## src/rtl/uart_pkg.sv

```systemverilog
// -----------------------------------------------------------------------------
// uart_pkg -- encodings shared by the UART receiver and the future transmitter.
//   PARITY_*   : parity-mode encodings for the PARITY parameter
//   ST_*       : frame FSM state encodings
//   parity_mismatch() : true when a received parity bit disagrees with the data
// -----------------------------------------------------------------------------
package uart_pkg;

  localparam int PARITY_NONE = 0;
  localparam int PARITY_ODD  = 1;
  localparam int PARITY_EVEN = 2;

  localparam logic [2:0] ST_IDLE  = 3'd0;
  localparam logic [2:0] ST_START = 3'd1;
  localparam logic [2:0] ST_DATA  = 3'd2;
  localparam logic [2:0] ST_PAR   = 3'd3;
  localparam logic [2:0] ST_STOP  = 3'd4;
  localparam logic [2:0] ST_BREAK = 3'd5;

  // Data narrower than 8 bits is zero-extended by the caller; zeros do not
  // change the XOR reduction.
  function automatic logic parity_mismatch(input logic [7:0] data,
                                           input logic       par_bit,
                                           input int         mode);
    logic ones_odd;
    ones_odd = ^data;
    case (mode)
      PARITY_ODD:  return ~(ones_odd ^ par_bit);
      PARITY_EVEN: return ones_odd ^ par_bit;
      default:     return 1'b0;
    endcase
  endfunction

endpackage

```

## src/rtl/sync_fifo.sv

```systemverilog
// -----------------------------------------------------------------------------
// sync_fifo -- single-clock first-word-fall-through FIFO.
//   clk, rst  : clock, synchronous active-high reset
//   wr_en     : push request; dropped (overrun pulse) when full and no pop
//   wr_data   : word to push
//   rd_en     : pop request; ignored when empty
//   rd_data   : current head word (don't-care while empty)
//   empty/full: occupancy flags
//   count     : number of stored words
//   overrun   : one-cycle pulse when a push is dropped
// -----------------------------------------------------------------------------
module sync_fifo #(
  parameter int WIDTH = 8,
  parameter int DEPTH = 16
) (
  input  logic                     clk,
  input  logic                     rst,
  input  logic                     wr_en,
  input  logic [WIDTH-1:0]         wr_data,
  input  logic                     rd_en,
  output logic [WIDTH-1:0]         rd_data,
  output logic                     empty,
  output logic                     full,
  output logic [$clog2(DEPTH):0]   count,
  output logic                     overrun
);

  localparam int AW = $clog2(DEPTH);

  logic [AW-1:0]    wr_ptr_q, wr_ptr_d;
  logic [AW-1:0]    rd_ptr_q, rd_ptr_d;
  logic [AW:0]      count_q, count_d;
  logic [WIDTH-1:0] mem_q [DEPTH];
  logic             rd_fire, wr_fire;

  assign empty   = (count_q == '0);
  assign full    = (count_q == (AW+1)'(DEPTH));
  assign count   = count_q;
  assign rd_data = mem_q[rd_ptr_q];

  // A pop frees the slot in the same cycle, so a push into a full FIFO
  // still lands when it is paired with a pop.
  assign rd_fire = rd_en & ~empty;
  assign wr_fire = wr_en & (~full | rd_fire);
  assign overrun = wr_en & ~wr_fire;

  always_comb begin
    // NOTE: every output of a combinational block gets a default first so no
    // path leaves it unassigned and a latch is never inferred.
    wr_ptr_d = wr_ptr_q;
    rd_ptr_d = rd_ptr_q;
    count_d  = count_q;
    if (wr_fire) wr_ptr_d = wr_ptr_q + 1'b1;
    if (rd_fire) rd_ptr_d = rd_ptr_q + 1'b1;
    case ({wr_fire, rd_fire})
      2'b10:   count_d = count_q + 1'b1;
      2'b01:   count_d = count_q - 1'b1;
      default: count_d = count_q;
    endcase
  end

  always_ff @(posedge clk) begin
    // NOTE: sequential state uses non-blocking assignments so every flop
    // samples the pre-edge values regardless of statement order.
    if (rst) begin
      wr_ptr_q <= '0;
      rd_ptr_q <= '0;
      count_q  <= '0;
    end else begin
      wr_ptr_q <= wr_ptr_d;
      rd_ptr_q <= rd_ptr_d;
      count_q  <= count_d;
    end
  end

  // NOTE: storage is deliberately not reset; the pointers and count define
  // which entries are valid, so clearing the array would only cost logic.
  always_ff @(posedge clk) begin
    if (wr_fire && !rst) mem_q[wr_ptr_q] <= wr_data;
  end

endmodule

```

## src/rtl/uart_rx_fifo.sv

```systemverilog
// -----------------------------------------------------------------------------
// uart_rx_fifo -- UART receiver feeding a receive FIFO, with sticky errors.
//   CLK, RST         : clock, synchronous active-high reset
//   RXD              : asynchronous serial line, idle high
//   RD_EN            : pop the FIFO head
//   RD_DATA          : FIFO head (first-word-fall-through)
//   EMPTY/FULL/COUNT : FIFO occupancy
//   ERR_CLR          : clears the sticky error flags
//   FRAME_ERR        : stop bit sampled low
//   PARITY_ERR       : parity bit disagreed with the data
//   OVERRUN          : a good frame arrived while the FIFO was full
// -----------------------------------------------------------------------------
module uart_rx_fifo
  import uart_pkg::*;
#(
  parameter int CLKS_PER_BIT = 5208,
  parameter int DATA_BITS    = 8,
  parameter int PARITY       = 0,
  parameter int FIFO_DEPTH   = 16
) (
  input  logic                          CLK,
  input  logic                          RST,
  input  logic                          RXD,
  input  logic                          RD_EN,
  output logic [DATA_BITS-1:0]          RD_DATA,
  output logic                          EMPTY,
  output logic                          FULL,
  output logic [$clog2(FIFO_DEPTH):0]   COUNT,
  input  logic                          ERR_CLR,
  output logic                          FRAME_ERR,
  output logic                          PARITY_ERR,
  output logic                          OVERRUN
);

  localparam logic [15:0] HALF_BIT = 16'(CLKS_PER_BIT / 2 - 1);
  localparam logic [15:0] FULL_BIT = 16'(CLKS_PER_BIT - 1);
  localparam logic [2:0]  LAST_BIT = 3'(DATA_BITS - 1);

  logic                 sync1_q, sync1_d, sync2_q, sync2_d;
  logic [1:0]           valid_q, valid_d;
  logic                 prev_high_q, prev_high_d;
  logic [2:0]           state_q, state_d;
  logic [15:0]          cnt_q, cnt_d;
  logic [2:0]           bit_idx_q, bit_idx_d;
  logic [DATA_BITS-1:0] shift_q, shift_d;
  logic                 par_bad_q, par_bad_d;
  logic                 frame_err_q, frame_err_d;
  logic                 parity_err_q, parity_err_d;
  logic                 overrun_q, overrun_d;

  logic rx_s;
  logic cnt_done;
  logic push;
  logic frame_evt, parity_evt, overrun_evt;

  assign rx_s     = sync2_q;
  assign cnt_done = (cnt_q == '0);

  always_comb begin
    sync1_d = RXD;
    sync2_d = sync1_q;
    // The synchronizer resets to "idle high"; valid_q marks when sync2_q holds
    // a real line sample, so a line held low across reset is not mistaken
    // for a fresh start edge.
    valid_d     = {valid_q[0], 1'b1};
    prev_high_d = valid_q[1] & rx_s;

    state_d    = state_q;
    cnt_d      = cnt_q;
    bit_idx_d  = bit_idx_q;
    shift_d    = shift_q;
    par_bad_d  = par_bad_q;
    push       = 1'b0;
    frame_evt  = 1'b0;
    parity_evt = 1'b0;

    case (state_q)
      ST_IDLE: begin
        if (valid_q[1] && prev_high_q && !rx_s) begin
          state_d   = ST_START;
          cnt_d     = HALF_BIT;
          par_bad_d = 1'b0;
        end
      end
      ST_START: begin
        if (!cnt_done) begin
          cnt_d = cnt_q - 1'b1;
        end else if (!rx_s) begin
          state_d   = ST_DATA;
          cnt_d     = FULL_BIT;
          bit_idx_d = '0;
        end else begin
          state_d = ST_IDLE;           // glitch shorter than half a bit
        end
      end
      ST_DATA: begin
        if (!cnt_done) begin
          cnt_d = cnt_q - 1'b1;
        end else begin
          shift_d = {rx_s, shift_q[DATA_BITS-1:1]};   // LSB arrives first
          cnt_d   = FULL_BIT;
          if (bit_idx_q == LAST_BIT) begin
            state_d = (PARITY != PARITY_NONE) ? ST_PAR : ST_STOP;
          end else begin
            bit_idx_d = bit_idx_q + 1'b1;
          end
        end
      end
      ST_PAR: begin
        if (!cnt_done) begin
          cnt_d = cnt_q - 1'b1;
        end else begin
          par_bad_d = parity_mismatch(8'(shift_q), rx_s, PARITY);
          state_d   = ST_STOP;
          cnt_d     = FULL_BIT;
        end
      end
      ST_STOP: begin
        if (!cnt_done) begin
          cnt_d = cnt_q - 1'b1;
        end else begin
          parity_evt = par_bad_q;
          if (rx_s) begin
            push    = ~par_bad_q;
            state_d = ST_IDLE;
          end else begin
            frame_evt = 1'b1;
            state_d   = ST_BREAK;
          end
        end
      end
      ST_BREAK: begin
        if (rx_s) state_d = ST_IDLE;
      end
      default: state_d = ST_IDLE;
    endcase

    // A new error event in the same cycle as ERR_CLR keeps the flag set.
    frame_err_d  = frame_evt   | (frame_err_q  & ~ERR_CLR);
    parity_err_d = parity_evt  | (parity_err_q & ~ERR_CLR);
    overrun_d    = overrun_evt | (overrun_q    & ~ERR_CLR);
  end

  always_ff @(posedge CLK) begin
    if (RST) begin
      sync1_q      <= 1'b1;
      sync2_q      <= 1'b1;
      valid_q      <= '0;
      prev_high_q  <= 1'b0;
      state_q      <= ST_IDLE;
      cnt_q        <= '0;
      bit_idx_q    <= '0;
      shift_q      <= '0;
      par_bad_q    <= 1'b0;
      frame_err_q  <= 1'b0;
      parity_err_q <= 1'b0;
      overrun_q    <= 1'b0;
    end else begin
      sync1_q      <= sync1_d;
      sync2_q      <= sync2_d;
      valid_q      <= valid_d;
      prev_high_q  <= prev_high_d;
      state_q      <= state_d;
      cnt_q        <= cnt_d;
      bit_idx_q    <= bit_idx_d;
      shift_q      <= shift_d;
      par_bad_q    <= par_bad_d;
      frame_err_q  <= frame_err_d;
      parity_err_q <= parity_err_d;
      overrun_q    <= overrun_d;
    end
  end

  sync_fifo #(
    .WIDTH (DATA_BITS),
    .DEPTH (FIFO_DEPTH)
  ) u_fifo (
    .clk     (CLK),
    .rst     (RST),
    .wr_en   (push),
    .wr_data (shift_q),
    .rd_en   (RD_EN),
    .rd_data (RD_DATA),
    .empty   (EMPTY),
    .full    (FULL),
    .count   (COUNT),
    .overrun (overrun_evt)
  );

  assign FRAME_ERR  = frame_err_q;
  assign PARITY_ERR = parity_err_q;
  assign OVERRUN    = overrun_q;

endmodule

```

## config.mk

```make
export PLATFORM = asap7
export DESIGN_NAME = uart_rx_fifo
export DESIGN_NICKNAME = d
export VERILOG_FILES = /design/src/rtl/uart_pkg.sv /design/src/rtl/sync_fifo.sv /design/src/rtl/uart_rx_fifo.sv
export SDC_FILE = /design/constraint.sdc
export NUM_CORES = 1
export LEC_CHECK = 0
export BUFFER_PORTS_ARGS = -buffer_cell BUFx2_ASAP7_75t_R
export CORE_ASPECT_RATIO = 1.1
export CORE_MARGIN = 3
export CORE_UTILIZATION = 30
export CORNER = TC
export DETAILED_ROUTE_END_ITERATION = 16
export GPL_TIMING_DRIVEN = 0
export PLACE_DENSITY_LB_ADDON = 0.08
export SKIP_LAST_GASP = 1
export SLEW_MARGIN = 30
export SYNTH_ARGS = -nofsm -noshare
export SYNTH_HDL_FRONTEND = slang
export SYNTH_HIERARCHICAL = 1
export SYNTH_MINIMUM_KEEP_SIZE = 0
export SYNTH_SLANG_ARGS = --single-unit
```

## constraint.sdc

```tcl
# times in ps, capacitances in fF
create_clock -name CLK -period 556 [get_ports CLK]
set_input_delay 27.8 -clock CLK [delete_from_list [all_inputs] [get_ports CLK]]
set_output_delay 27.8 -clock CLK [all_outputs]
set_load 10 [all_outputs]
```

==> out/qor_table.md, run 1 <==
| Item | Reported |
|---|---|
| Run status | complete, no violations |
| P per Cell Area | 10860 mW/mm² |
| Worst VDD drop | 3.670 mV |
| Row count | 81 |
| Starting DRC count in detailed routing | 204 |
| Summed negative setup slack over all endpoints | 0 ps |
| Post-Layout Inst Area | 150.3 µm² |
| Worst EP required | 627 ps |
| Clock buffers created by TritonCTS | 17 |
| Number of distinct library cells after synthesis | 45 |
| Core outline area | 441.7 µm² |
| Clk Latency, worst-skew pair | 86 ps |
| Pin count of the biggest net entering global routing | 17 |
| Proportion of synthesized flip-flops having asynchronous set or reset | 0 |
| Worst Skew | 11.37 ps |
| First drt pass iteration count | 4 |
| Final worst setup slack | 18.65 ps |
| Number of nets in the synthesized netlist | 1070 |
| Number of top-level design ports | 23 |
| WP buf/inv | 4 |
| Post-synthesis instance area | 135.4 µm² |
| Average wire length per cell after detail routing | 2.564 µm |
| Sum of routed wire length over all layers | 3315 µm |
| Synthesis warning total | 33 |
| Chain of cells forming the critical path | AND4x2, AND2x2, AND5x1, AND5x1, BUFx6f, OR3x1, INVx2, FAx1, INVx1, FAx1, INVx1, OR4x1, OA211x2, XNOR2x1, AND2x2 |
| Residual antenna-violating net count after detailed routing | 0 |
| Number of antenna repair diodes | 0 |
| Final hold violations | 0 |
| Top FF cell, synth | DFFHQNx1_ASAP7_75t_R |
| Transition time at the pin with the least slew margin | 133.1 ps |
| Number of maximum-capacitance constraint violations | 0 |
| Number of setup violations in the final report | 0 |
| Category of cells accounting for the largest share of critical-path delay | simple AND/OR/NAND/NOR gates |
| Type of destination of the critical path | flop |
| Via count of the first global-routing pass | 8243 |
| Most frequent cells in the layout | 183 x DFFHQNx1_ASAP7_75t_R, 169 x NAND2x1_ASAP7_75t_R, 113 x INVx1_ASAP7_75t_R |
| Grt total ovfl | 0 |
| Placement Cell Area | 141.7 µm² |
| Level count of the clock H-tree | 4 |
| Final GP Congestion | 0.5480 |
| Wire length of the first global-routing pass | 4853 µm |
| Root cell of the clock tree | BUFx8_ASAP7_75t_R |
| Max-slew violation count | 0 |
| Number of nets in the final layout | 1125 |
| Unrepaired setup endpoints after global routing | false |
| Critical path fanouts, max | 10 |
| Delay of the slowest cell on the worst path | 71 ps |
| Sequential fraction of the synthesis area | 0.3941 |
| Max-slew headroom at the worst pin | 0.5840 |
| Synthesis-to-layout area growth | 10.97% |
| Input/output buffers | 22 |
| Clock transition time at the flip-flop clock pins of the worst setup and hold paths | 14 ps |
| Hold Worst Slack | 4.474 ps |
| GRT Resource Usage Total | 0.05365 |
| Gate count of the mapped netlist | 1063 |
| Mean post-synth cell area | 0.1274 µm² |
| Startpoint type of the worst setup path | flop |
| Maximum achievable frequency | 1861 MHz |
| Routed via count | 9055 |
| Number of clock sinks | 183 |
| Effective utilization at floorplan | 0.3066 |
| DIE AREA | 742.6 µm² |
| Setup slack after placement | -9.382 ps |
| Minimum clock period after layout | 537.3 ps |
| Pleak | 143.6 nW |
| CTS tree | built |
| Most common cell after layout, fill and taps aside | DFFHQNx1_ASAP7_75t_R |
| Fillers | 2154 |
| Die H | 28.28 µm |
| Max clock buf depth | 2 |
| Fraction of layout cells with a size suffix above 1 | 0.3139 |
| Class of the tightest hold or removal check | in -> reg |
| Setup CP Type | reg -> reg |
| Fin crit share | 0.9664 |
| Mean number of vias per cell | 7.003 |
| Number of synthesized register bits | 183 |
| Critical-path cell with the highest stage delay | DFFHQNx1_ASAP7_75t_R |
| Post-DP HPWL | 2389 µm |
| Drc violations | 0 |
| Horizontal die dimension | 26.26 µm |
| Arrival time of the worst setup path | 608 ps |
==> layer usage <==
metal / up-vias / track usage / wire [µm]
M7: - / 0 / 0
M6: 0 / 0 / 0
M5: 0 / 0.01175 / 54
M4: 44 / 0.01913 / 169
M3: 253 / 0.1062 / 1603
M2: 5086 / 0.1227 / 1487
M1: 3672 / - / -
==> repair_timing <==
| item | in CTS | in global routing |
|---|---|---|
| setup buffers | 1 | 3 |
| hold endpoints to repair | 9 | 0 |
| setup endpoints to repair | 1 | 1 |
| pin swaps | 1 | 1 |
| gates resized for setup | 1 | 1 |
| hold buffers | 10 | 0 |
==> worst reg2reg max path, delay by kind of cell, from the launching register on <==
family,cells,stage delay [ps]
AOI/OAI and AO/OA,1,38
and+or+nand+nor,7,265
adders and majority gates,2,58
buffers and inverters,4,81
DFF,1,71
xor gates and xnor gates,1,13
==> area by class of cell <==
class | instances | area (µm²) | share of cell area
Clock inverter | 11 | 1.473 | 0.009799
Inverter | 116 | 5.147 | 0.03425
Timing Repair Buffer | 36 | 2.683 | 0.01785
Buffer | 91 | 8.369 | 0.05569
Multi-Input combinational cell | 673 | 68.61 | 0.4566
Sequential cell | 183 | 53.36 | 0.3551
Tap cell | 162 | 4.724 | 0.03143
Clock buffer | 21 | 5.905 | 0.03929
==> power breakdown <==
| part | internal (mW) | switching (mW) | total (mW) |
|---|---|---|---|
| clock | 0.234 | 0.177 | 0.411 |
| combinational | 0.310 | 0.419 | 0.729 |
| sequential | 0.454 | 0.0378 | 0.492 |
==> registers in the layout (all words and copies together), names as in the netlist, 2 cells and up, named ones only <==
register         flops
u_fifo/mem_q       128
cnt_q               16
shift_q              8
u_fifo/count         5
u_fifo/rd_ptr_q      4
u_fifo/wr_ptr_q      4
bit_idx_q            3
state_q              3
valid_q              2
==> path summary, 6_finish.rpt <==
kind	start	endpoint	slack, ps	cells after the start
hold / removal	RST	u_fifo/wr_ptr_q[0]	4	4
setup reg to reg	cnt_q[12]	u_fifo/count[3]	19	15
hold reg to reg	sync1_q	rx_s	46	1
setup / recovery	cnt_q[12]	u_fifo/count[3]	19	15
==> logic make-up (layout without fill, tap and decap cells) <==
logic type               count (synthesis)  count (layout)  share of synthesized area
AND/OR/NAND/NOR                        369             369                     0.2559
AO/OA/AOI/OAI                          295             295                     0.2391
buffers and inverters                  207             275                    0.09927
flip-flops                             183             183                     0.3941
XOR/XNOR                                 7               7                   0.008613
adder cells (fa/ha/maj)                  2               2                   0.003015
==> Yosys cell counts (4+ instances only) <==
master	number	area (µm²)
AND2x2_ASAP7_75t_R	16	1.400
AND3x1_ASAP7_75t_R	28	2.449
AND4x1_ASAP7_75t_R	30	3.062
AND5x1_ASAP7_75t_R	4	0.4666
AO21x1_ASAP7_75t_R	82	7.173
AO31x2_ASAP7_75t_R	4	0.9331
AOI211x1_ASAP7_75t_R	4	0.6998
AOI21x1_ASAP7_75t_R	7	0.8165
AOI221x1_ASAP7_75t_R	5	1.021
BUFx2_ASAP7_75t_R	50	3.645
BUFx3_ASAP7_75t_R	22	1.925
BUFx4f_ASAP7_75t_R	5	0.5832
BUFx6f_ASAP7_75t_R	13	1.895
DFFHQNx1_ASAP7_75t_R	183	53.36
INVx1_ASAP7_75t_R	114	4.986
NAND2x1_ASAP7_75t_R	169	14.78
NAND2x2_ASAP7_75t_R	5	0.7290
NOR2x1_ASAP7_75t_R	45	3.937
OA211x2_ASAP7_75t_R	74	8.631
OA21x2_ASAP7_75t_R	70	7.144
OAI21x1_ASAP7_75t_R	44	5.132
OR2x2_ASAP7_75t_R	5	0.4374
OR3x1_ASAP7_75t_R	36	3.149
OR4x1_ASAP7_75t_R	12	1.225
==> through the flow <==
step           cells  utilization  total power, mW
6_report        1293       0.3402            1.632
5_1_grt         1293       0.3402            1.683
2_1_floorplan   1063            -            1.107
4_1_cts         1290       0.3395            1.633
3_5_place_dp    1247       0.3209            1.220
3_3_place_gp    1247       0.3209            1.223
(Power assumes the default switching activity.)
==> inputs of run 2 (changes only) <==
ABC_AREA = 1   (was default)
==> run 2 against run 1 <==
  * Design area up 22%
  * Final cell count up 18%
  * Clock skew down 2.7 ps
  * Non-clock buffer count up 6
  * Critical endpoint unchanged
  * Largest power group unchanged
==> out/qor_table.md, run 2 <==
| Item | Reported | vs previous |
|---|---|---|
| Maximum achievable frequency | 1936 MHz | was 1861 MHz |
| Wire length on M2 | 1898 µm | was 1487 µm |
| DIE AREA | 875.3 µm² | was 742.6 µm² |
| Via count of the first global-routing pass | 9654 | was 8243 |
| Clock buffers created by TritonCTS | 17 | unchanged |
| Worst Skew | 8.664 ps | was 11.37 ps |
| Category of cells accounting for the largest share of critical-path delay | simple AND/OR/NAND/NOR gates | unchanged |
| Number of gates given a new drive strength after cts | 0 | was 1 |
| Critical-path cell with the highest stage delay | DFFHQNx1_ASAP7_75t_R | unchanged |
| Area share of the largest cell type after synthesis | 0.3199 | was 0.3941 |
| Number of antenna repair diodes | 0 | unchanged |
| Type of destination of the critical path | flop | unchanged |
| Number of distinct library cells after synthesis | 33 | was 45 |
| Residual antenna-violating net count after detailed routing | 0 | unchanged |
| Mean number of vias per cell | 6.782 | was 7.003 |
| Pleak | 179.8 nW | was 143.6 nW |
| Grt total ovfl | 0 | unchanged |
| Final GP Congestion | 0.5615 | was 0.5480 |
| Number of nets in the final layout | 1344 | was 1125 |
| Sum of routed wire length over all layers | 4242 µm | was 3315 µm |
| Fin crit share | 0.9288 | was 0.9664 |
| Clock transition time at the flip-flop clock pins of the worst setup and hold paths | 17 ps | was 14 ps |
| Number of non-filler instances in the completed layout | 1530 | was 1293 |
| Cell type with the highest aggregate area in the netlist | DFFHQNx1_ASAP7_75t_R | unchanged |
| WP buf/inv | 7 | was 4 |
| Average wire length per cell after detail routing | 2.773 µm | was 2.564 µm |
| Class of the tightest hold or removal check | in -> reg | unchanged |
| Drc violations | 0 | unchanged |
| Arrival time of the worst setup path | 593 ps | was 608 ps |
| GRT Resource Usage Total | 0.06014 | was 0.05365 |
| Max-slew headroom at the worst pin | 0.6948 | was 0.5840 |
| Most common cell after layout, fill and taps aside | DFFHQNx1_ASAP7_75t_R | unchanged |
| Input/output buffers | 22 | unchanged |
| Effective utilization at floorplan | 0.3063 | was 0.3066 |
| Post-DP HPWL | 3139 µm | was 2389 µm |
| Number of clock sinks | 183 | unchanged |
| Post-synthesis instance area | 166.8 µm² | was 135.4 µm² |
| Starting DRC count in detailed routing | 109 | was 204 |
| Transition time at the pin with the least slew margin | 97.65 ps | was 133.1 ps |
| Number of synthesized register bits | 183 | unchanged |
| First drt pass iteration count | 3 | was 4 |
| Row count | 90 | was 81 |
| Routed via count | 10380 | was 9055 |
| Die H | 30.73 µm | was 28.28 µm |
| Synthesis-to-layout area growth | 9.544% | was 10.97% |
| Pin count of the biggest net entering global routing | 17 | unchanged |
| Critical path fanouts, max | 10 | unchanged |
| Delay of the slowest cell on the worst path | 72 ps | was 71 ps |
| Final hold violations | 0 | unchanged |
| Most frequent cells in the layout | 183 x DFFHQNx1_ASAP7_75t_R, 156 x INVx1_ASAP7_75t_R, 139 x AOI21x1_ASAP7_75t_R | was 183 x DFFHQNx1_ASAP7_75t_R, 169 x NAND2x1_ASAP7_75t_R, 113 x INVx1_ASAP7_75t_R |
| Setup CP Type | reg -> reg | unchanged |
| Register with the highest flop count | u_fifo/mem_q | unchanged |
| P per Cell Area | 8405 mW/mm² | was 10860 mW/mm² |
| Mean post-synth cell area | 0.1296 µm² | was 0.1274 µm² |
| Chain of cells forming the critical path | NAND2x2, NOR2x2, NAND2x2, NOR2x2, BUFx12f, AND4x1, INVx1, NAND2x1, INVx1, FAx1, INVx1, FAx1, INVx1, AOI21x1, INVx1, AOI21x1, NOR3x1, BUFx2 | was AND4x2, AND2x2, AND5x1, AND5x1, BUFx6f, OR3x1, INVx2, FAx1, INVx1, FAx1, INVx1, OR4x1, OA211x2, XNOR2x1, AND2x2 |
| Level count of the clock H-tree | 4 | unchanged |
| Root cell of the clock tree | BUFx8_ASAP7_75t_R | unchanged |
| Cell count after placement | 1489 | was 1247 |
| Fraction of layout cells with a size suffix above 1 | 0.2563 | was 0.3139 |
| Buffers inserted during post-CTS setup optimization | 0 | was 1 |
| Worst VDD drop | 2.720 mV | was 3.670 mV |
| CTS tree | built | unchanged |
| Top routing layer used | M5 | unchanged |
| Synthesis warning total | 33 | unchanged |
| Final design utilization | 0.3356 | was 0.3402 |
| Number of maximum-capacitance constraint violations | 0 | unchanged |
| Summed negative setup slack over all endpoints | 0 ps | unchanged |
| Setup slack after placement | 59.50 ps | was -9.382 ps |
| Max clock buf depth | 2 | unchanged |
| Top cell by count, worst path | INVx1_ASAP7_75t_R |  |
| Gate count of the mapped netlist | 1287 | was 1063 |
| Proportion of synthesized flip-flops having asynchronous set or reset | 0 | unchanged |
| Count leader, synth | DFFHQNx1_ASAP7_75t_R | unchanged |
| Core outline area | 544.6 µm² | was 441.7 µm² |
| Horizontal die dimension | 28.48 µm | was 26.26 µm |
| Top area cells in the synthesized netlist | DFFHQNx1_ASAP7_75t_R 32%, NOR3x1_ASAP7_75t_R 13%, AOI21x1_ASAP7_75t_R 9.7% | was DFFHQNx1_ASAP7_75t_R 39%, NAND2x1_ASAP7_75t_R 11%, OA211x2_ASAP7_75t_R 6.4% |
| Run status | complete, no violations | unchanged |
| Number of top-level design ports | 23 | unchanged |
| Sequential fraction of the synthesis area | 0.3199 | was 0.3941 |
| Max-slew violation count | 0 | unchanged |
| Worst EP required | 633 ps | was 627 ps |
| Wire length of the first global-routing pass | 6196 µm | was 4853 µm |
| Number of setup violations in the final report | 0 | unchanged |
| Final worst setup slack | 39.56 ps | was 18.65 ps |
| Flip-flop count of the largest register after layout | 128 | unchanged |
| Sum of M3 wire segment lengths after detailed routing | 2099 µm | was 1603 µm |
| Largest registers | u_fifo/mem_q (128), cnt_q (16), shift_q (8) | unchanged |
| Number of nets in the synthesized netlist | 1294 | was 1070 |
| Unrepaired setup endpoints after global routing | false | unchanged |
| Top FF cell, synth | DFFHQNx1_ASAP7_75t_R | unchanged |
| Minimum clock period after layout | 516.4 ps | was 537.3 ps |
| Total M4 wirelength after detailed routing | 192 µm | was 169 µm |
| Top cells by count, synth | 183 x DFFHQNx1_ASAP7_75t_R, 156 x INVx1_ASAP7_75t_R, 139 x AOI21x1_ASAP7_75t_R | was 183 x DFFHQNx1_ASAP7_75t_R, 169 x NAND2x1_ASAP7_75t_R, 114 x INVx1_ASAP7_75t_R |
| Clk Latency, worst-skew pair | 85 ps | was 86 ps |
| Startpoint type of the worst setup path | flop | unchanged |
run 2: cells by family (layout without fill, tap and decap cells):
kind of cell	after synthesis	count (layout)	synth area share
XOR/XNOR	8	8	0.007692
buffers and inverters	263	326	0.1084
AO/OA/AOI/OAI	367	367	0.2304
adder cells (fa/ha/maj)	2	2	0.002447
AND/OR/NAND/NOR	464	464	0.3312
flip-flops	183	183	0.3199
run 2: worst reg2reg max path, stage delays in order, from the launching register on:
cell and delay [ps]:
DFFHQNx1_ASAP7_75t_R 72, NAND2x2_ASAP7_75t_R 20, NOR2x2_ASAP7_75t_R 23, NAND2x2_ASAP7_75t_R 23, NOR2x2_ASAP7_75t_R 23, BUFx12f_ASAP7_75t_R 25
AND4x1_ASAP7_75t_R 42, INVx1_ASAP7_75t_R 27, NAND2x1_ASAP7_75t_R 23, INVx1_ASAP7_75t_R 23, FAx1_ASAP7_75t_R 32, INVx1_ASAP7_75t_R 25
FAx1_ASAP7_75t_R 36, INVx1_ASAP7_75t_R 26, AOI21x1_ASAP7_75t_R 23, INVx1_ASAP7_75t_R 14, AOI21x1_ASAP7_75t_R 15, NOR3x1_ASAP7_75t_R 17
BUFx2_ASAP7_75t_R 21
run 2: stage by stage:
stage | total power, mW | cell area, µm² | hold slack (ps)
2_1_floorplan | 0.9772 | 166.8 | 27.31
3_3_place_gp | 1.077 | 173.7 | 48.90
3_5_place_dp | 1.077 | 173.7 | 49.15
4_1_cts | 1.553 | 182.7 | 4.286
5_1_grt | 1.590 | 182.7 | 6.775
6_report | 1.536 | 182.7 | 10.14
run 2: power breakdown:
group | switching, mW | internal [mW]
Sequential | 0.0215 | 0.424
Clock | 0.182 | 0.294
Combinational | 0.389 | 0.226
Total | 0.592 | 0.944
run 2: path summary, 6_finish.rpt:
kind / cells after the start / endpoint / from / slack [ps]
worst min-delay path: 4 / u_fifo/wr_ptr_q[3] / RD_EN / 10
worst max register to register: 18 / u_fifo/count[3] / cnt_q[0] / 40
worst max-delay path: 18 / u_fifo/count[3] / cnt_q[0] / 40
worst min register to register: 1 / valid_q[1] / valid_q[0] / 49
run 2: final cells by class:
type | count | area, µm²
clock buffers | 24 | 7.407
fillers | 2609 | 361.8
repair buffers | 31 | 2.260
multi-input cells | 841 | 95.37
well taps | 180 | 5.249
flip-flops and latches | 183 | 53.36
clock inverters | 8 | 1.006
inverters | 161 | 7.130
plain buffers | 102 | 10.95
run 2: repair_timing:
item                                    CTS  global route
hold buffers                              9             0
endpoints found under the setup margin    0             0
hold endpoints to repair                  6             0
run 2: per-layer routing:
layer,GRT usage,up-vias
M6,0,0
M5,0.01086,0
M1,-,4258
M2,0.1394,5876
M7,0,-
M3,0.1219,212
M4,0.01822,30
==> inputs of run 3 (changes only) <==
CORE_MARGIN = default   (was 3)
==> run 3 against run 2 <==
  * Worst setup slack lost 3.9 ps
  * Clock skew shrank 1.0 ps
  * Utilization shrank 0.31 points
  * Highest routed layer unchanged
  * Via count grew 0.38%
  * Final cell count is essentially flat
  * Largest power group unchanged
  * Clock-buffer cell count is the same
  * Sequential share of layout area is essentially flat
==> out/qor_table.md, run 3 (synthesis gave the netlist of run 2 again) <==
| Item | Reported | vs previous |
|---|---|---|
| Placement Cell Area | 173.7 µm² | about the same |
| Run status | complete, no violations | unchanged |
| Starting DRC count in detailed routing | 112 | was 109 |
| Effective utilization at floorplan | 0.3030 | was 0.3063 |
| Max-slew violation count | 0 | unchanged |
| Wire length of the first global-routing pass | 6158 µm | was 6196 µm |
| Maximum achievable frequency | 1922 MHz | was 1936 MHz |
| Number of top-level design ports | 23 | unchanged |
| DIE AREA | 654.4 µm² | was 875.3 µm² |
| Pleak | 179.9 nW | was 179.8 nW |
| Mean number of vias per cell | 6.803 | was 6.782 |
| Largest registers | u_fifo/mem_q (128), cnt_q (16), shift_q (8) | unchanged |
| Register with the highest flop count | u_fifo/mem_q | unchanged |
| Number of gates given a new drive strength after cts | 0 | unchanged |
| Startpoint type of the worst setup path | flop | unchanged |
| Critical path fanouts, max | 10 | unchanged |
| Power consumption | 1.541 mW | was 1.536 mW |
| Hold Worst Slack | 11.82 ps | was 10.14 ps |
| GRT Resource Usage Total | 0.08106 | was 0.06014 |
| Clock transition time at the flip-flop clock pins of the worst setup and hold paths | 16 ps | was 17 ps |
| Transition time at the pin with the least slew margin | 104.0 ps | was 97.65 ps |
| Final design utilization | 0.3324 | was 0.3356 |
| Max clock buf depth | 2 | unchanged |
| Final worst setup slack | 35.69 ps | was 39.56 ps |
| Fin crit share | 0.9358 | was 0.9288 |
| Clock buffers created by TritonCTS | 17 | unchanged |
| Summed negative setup slack over all endpoints | 0 ps | unchanged |
| Most common cell after layout, fill and taps aside | DFFHQNx1_ASAP7_75t_R | unchanged |
| Arrival time of the worst setup path | 596 ps | was 593 ps |
| Root cell of the clock tree | BUFx8_ASAP7_75t_R | unchanged |
| Post-Layout Inst Area | 183.0 µm² | was 182.7 µm² |
| Input/output buffers | 22 | unchanged |
| CTS tree | built | unchanged |
| Row count | 91 | was 90 |
| Class of the tightest hold or removal check | in -> reg | unchanged |
| Via count of the first global-routing pass | 9839 | was 9654 |
| Core outline area | 550.6 µm² | was 544.6 µm² |
| Synthesis-to-layout area growth | 9.728% | was 9.544% |
| Number of setup violations in the final report | 0 | unchanged |
| Worst VDD drop | 2.351 mV | was 2.720 mV |
| Unrepaired setup endpoints after global routing | false | unchanged |
| Number of maximum-capacitance constraint violations | 0 | unchanged |
| Number of antenna repair diodes | 0 | unchanged |
| Worst EP required | 632 ps | was 633 ps |
| Number of nets in the final layout | 1343 | was 1344 |
| Max-slew headroom at the worst pin | 0.6750 | was 0.6948 |
| Flip-flop count of the largest register after layout | 128 | unchanged |
| Level count of the clock H-tree | 4 | unchanged |
| Setup slack after placement | 52.27 ps | was 59.50 ps |
| Fraction of layout cells with a size suffix above 1 | 0.2557 | was 0.2563 |
| Most frequent cells in the layout | 183 x DFFHQNx1_ASAP7_75t_R, 156 x INVx1_ASAP7_75t_R, 139 x AOI21x1_ASAP7_75t_R | unchanged |
| Final GP Congestion | 0.5545 | was 0.5615 |
| Worst Skew | 7.668 ps | was 8.664 ps |
| Grt total ovfl | 0 | unchanged |
| P per Cell Area | 8421 mW/mm² | was 8405 mW/mm² |
| Residual antenna-violating net count after detailed routing | 0 | unchanged |
| Final hold violations | 0 | unchanged |
| Cell count after placement | 1491 | was 1489 |
| Sum of routed wire length over all layers | 4204 µm | was 4242 µm |
| Pin count of the biggest net entering global routing | 17 | unchanged |
| Setup CP Type | reg -> reg | unchanged |
| Post-DP HPWL | 3097 µm | was 3139 µm |
| Minimum clock period after layout | 520.3 ps | was 516.4 ps |
| Clk Latency, worst-skew pair | 84 ps | was 85 ps |
| Drc violations | 0 | unchanged |
| Number of non-filler instances in the completed layout | 1531 | was 1530 |
| Number of clock sinks | 183 | unchanged |
| First drt pass iteration count | 3 | unchanged |
| Average wire length per cell after detail routing | 2.746 µm | was 2.773 µm |
| Type of destination of the critical path | flop | unchanged |
| Die H | 26.73 µm | was 30.73 µm |
| Routed via count | 10420 | was 10380 |
| Horizontal die dimension | 24.48 µm | was 28.48 µm |
-- run 3: final cells by class --
type	instances	area, µm²
Buffer	102	10.95
Clock buffer	24	7.582
Clock inverter	8	1.152
Fill cell	2640	367.6
Inverter	161	7.130
Multi-Input combinational cell	841	95.37
Sequential cell	183	53.36
Tap cell	182	5.307
Timing Repair Buffer	30	2.187
-- run 3: worst max-delay path, stage by stage, from the launching register on --
cell and delay, ps:
DFFHQNx1_ASAP7_75t_R 71, NAND2x2_ASAP7_75t_R 19, NOR2x2_ASAP7_75t_R 22, NAND2x2_ASAP7_75t_R 22, NOR2x2_ASAP7_75t_R 21, BUFx12f_ASAP7_75t_R 24, AND4x1_ASAP7_75t_R 44, INVx1_ASAP7_75t_R 28
NAND2x1_ASAP7_75t_R 23, INVx1_ASAP7_75t_R 23, FAx1_ASAP7_75t_R 31, INVx1_ASAP7_75t_R 24, FAx1_ASAP7_75t_R 35, INVx1_ASAP7_75t_R 25, AOI21x1_ASAP7_75t_R 23, INVx1_ASAP7_75t_R 14
AOI21x1_ASAP7_75t_R 14, NOR3x1_ASAP7_75t_R 17, BUFx2_ASAP7_75t_R 21
-- run 3: per-layer routing --
metal  track usage  up-vias  routed length [µm]
M4         0.01825       39                 107
M5         0.01503        0                  47
M7               0        -                   0
M1               -     4256                   -
M3          0.1713      184                2183
M2          0.1874     5936                1866
M6               0        0                   0
-- run 3: path summary, 6_finish.rpt --
path / from / to / cells after the start / slack (ps)
setup reg to reg: cnt_q[0] / u_fifo/count[3] / 18 / 36
setup / recovery: cnt_q[0] / u_fifo/count[3] / 18 / 36
hold / removal: ERR_CLR / PARITY_ERR / 5 / 12
hold reg to reg: sync1_q / rx_s / 1 / 42
-- run 3: where the power goes --
group          switching [mW]  internal, mW
clock network           0.182         0.301
logic                   0.388         0.226
registers              0.0211         0.424
-- run 3: what timing repair did --
item	CTS	global route
hold buffers	8	0
setup buffers	0	0
endpoints found under the setup margin	0	0
endpoints found under the hold margin	5	0
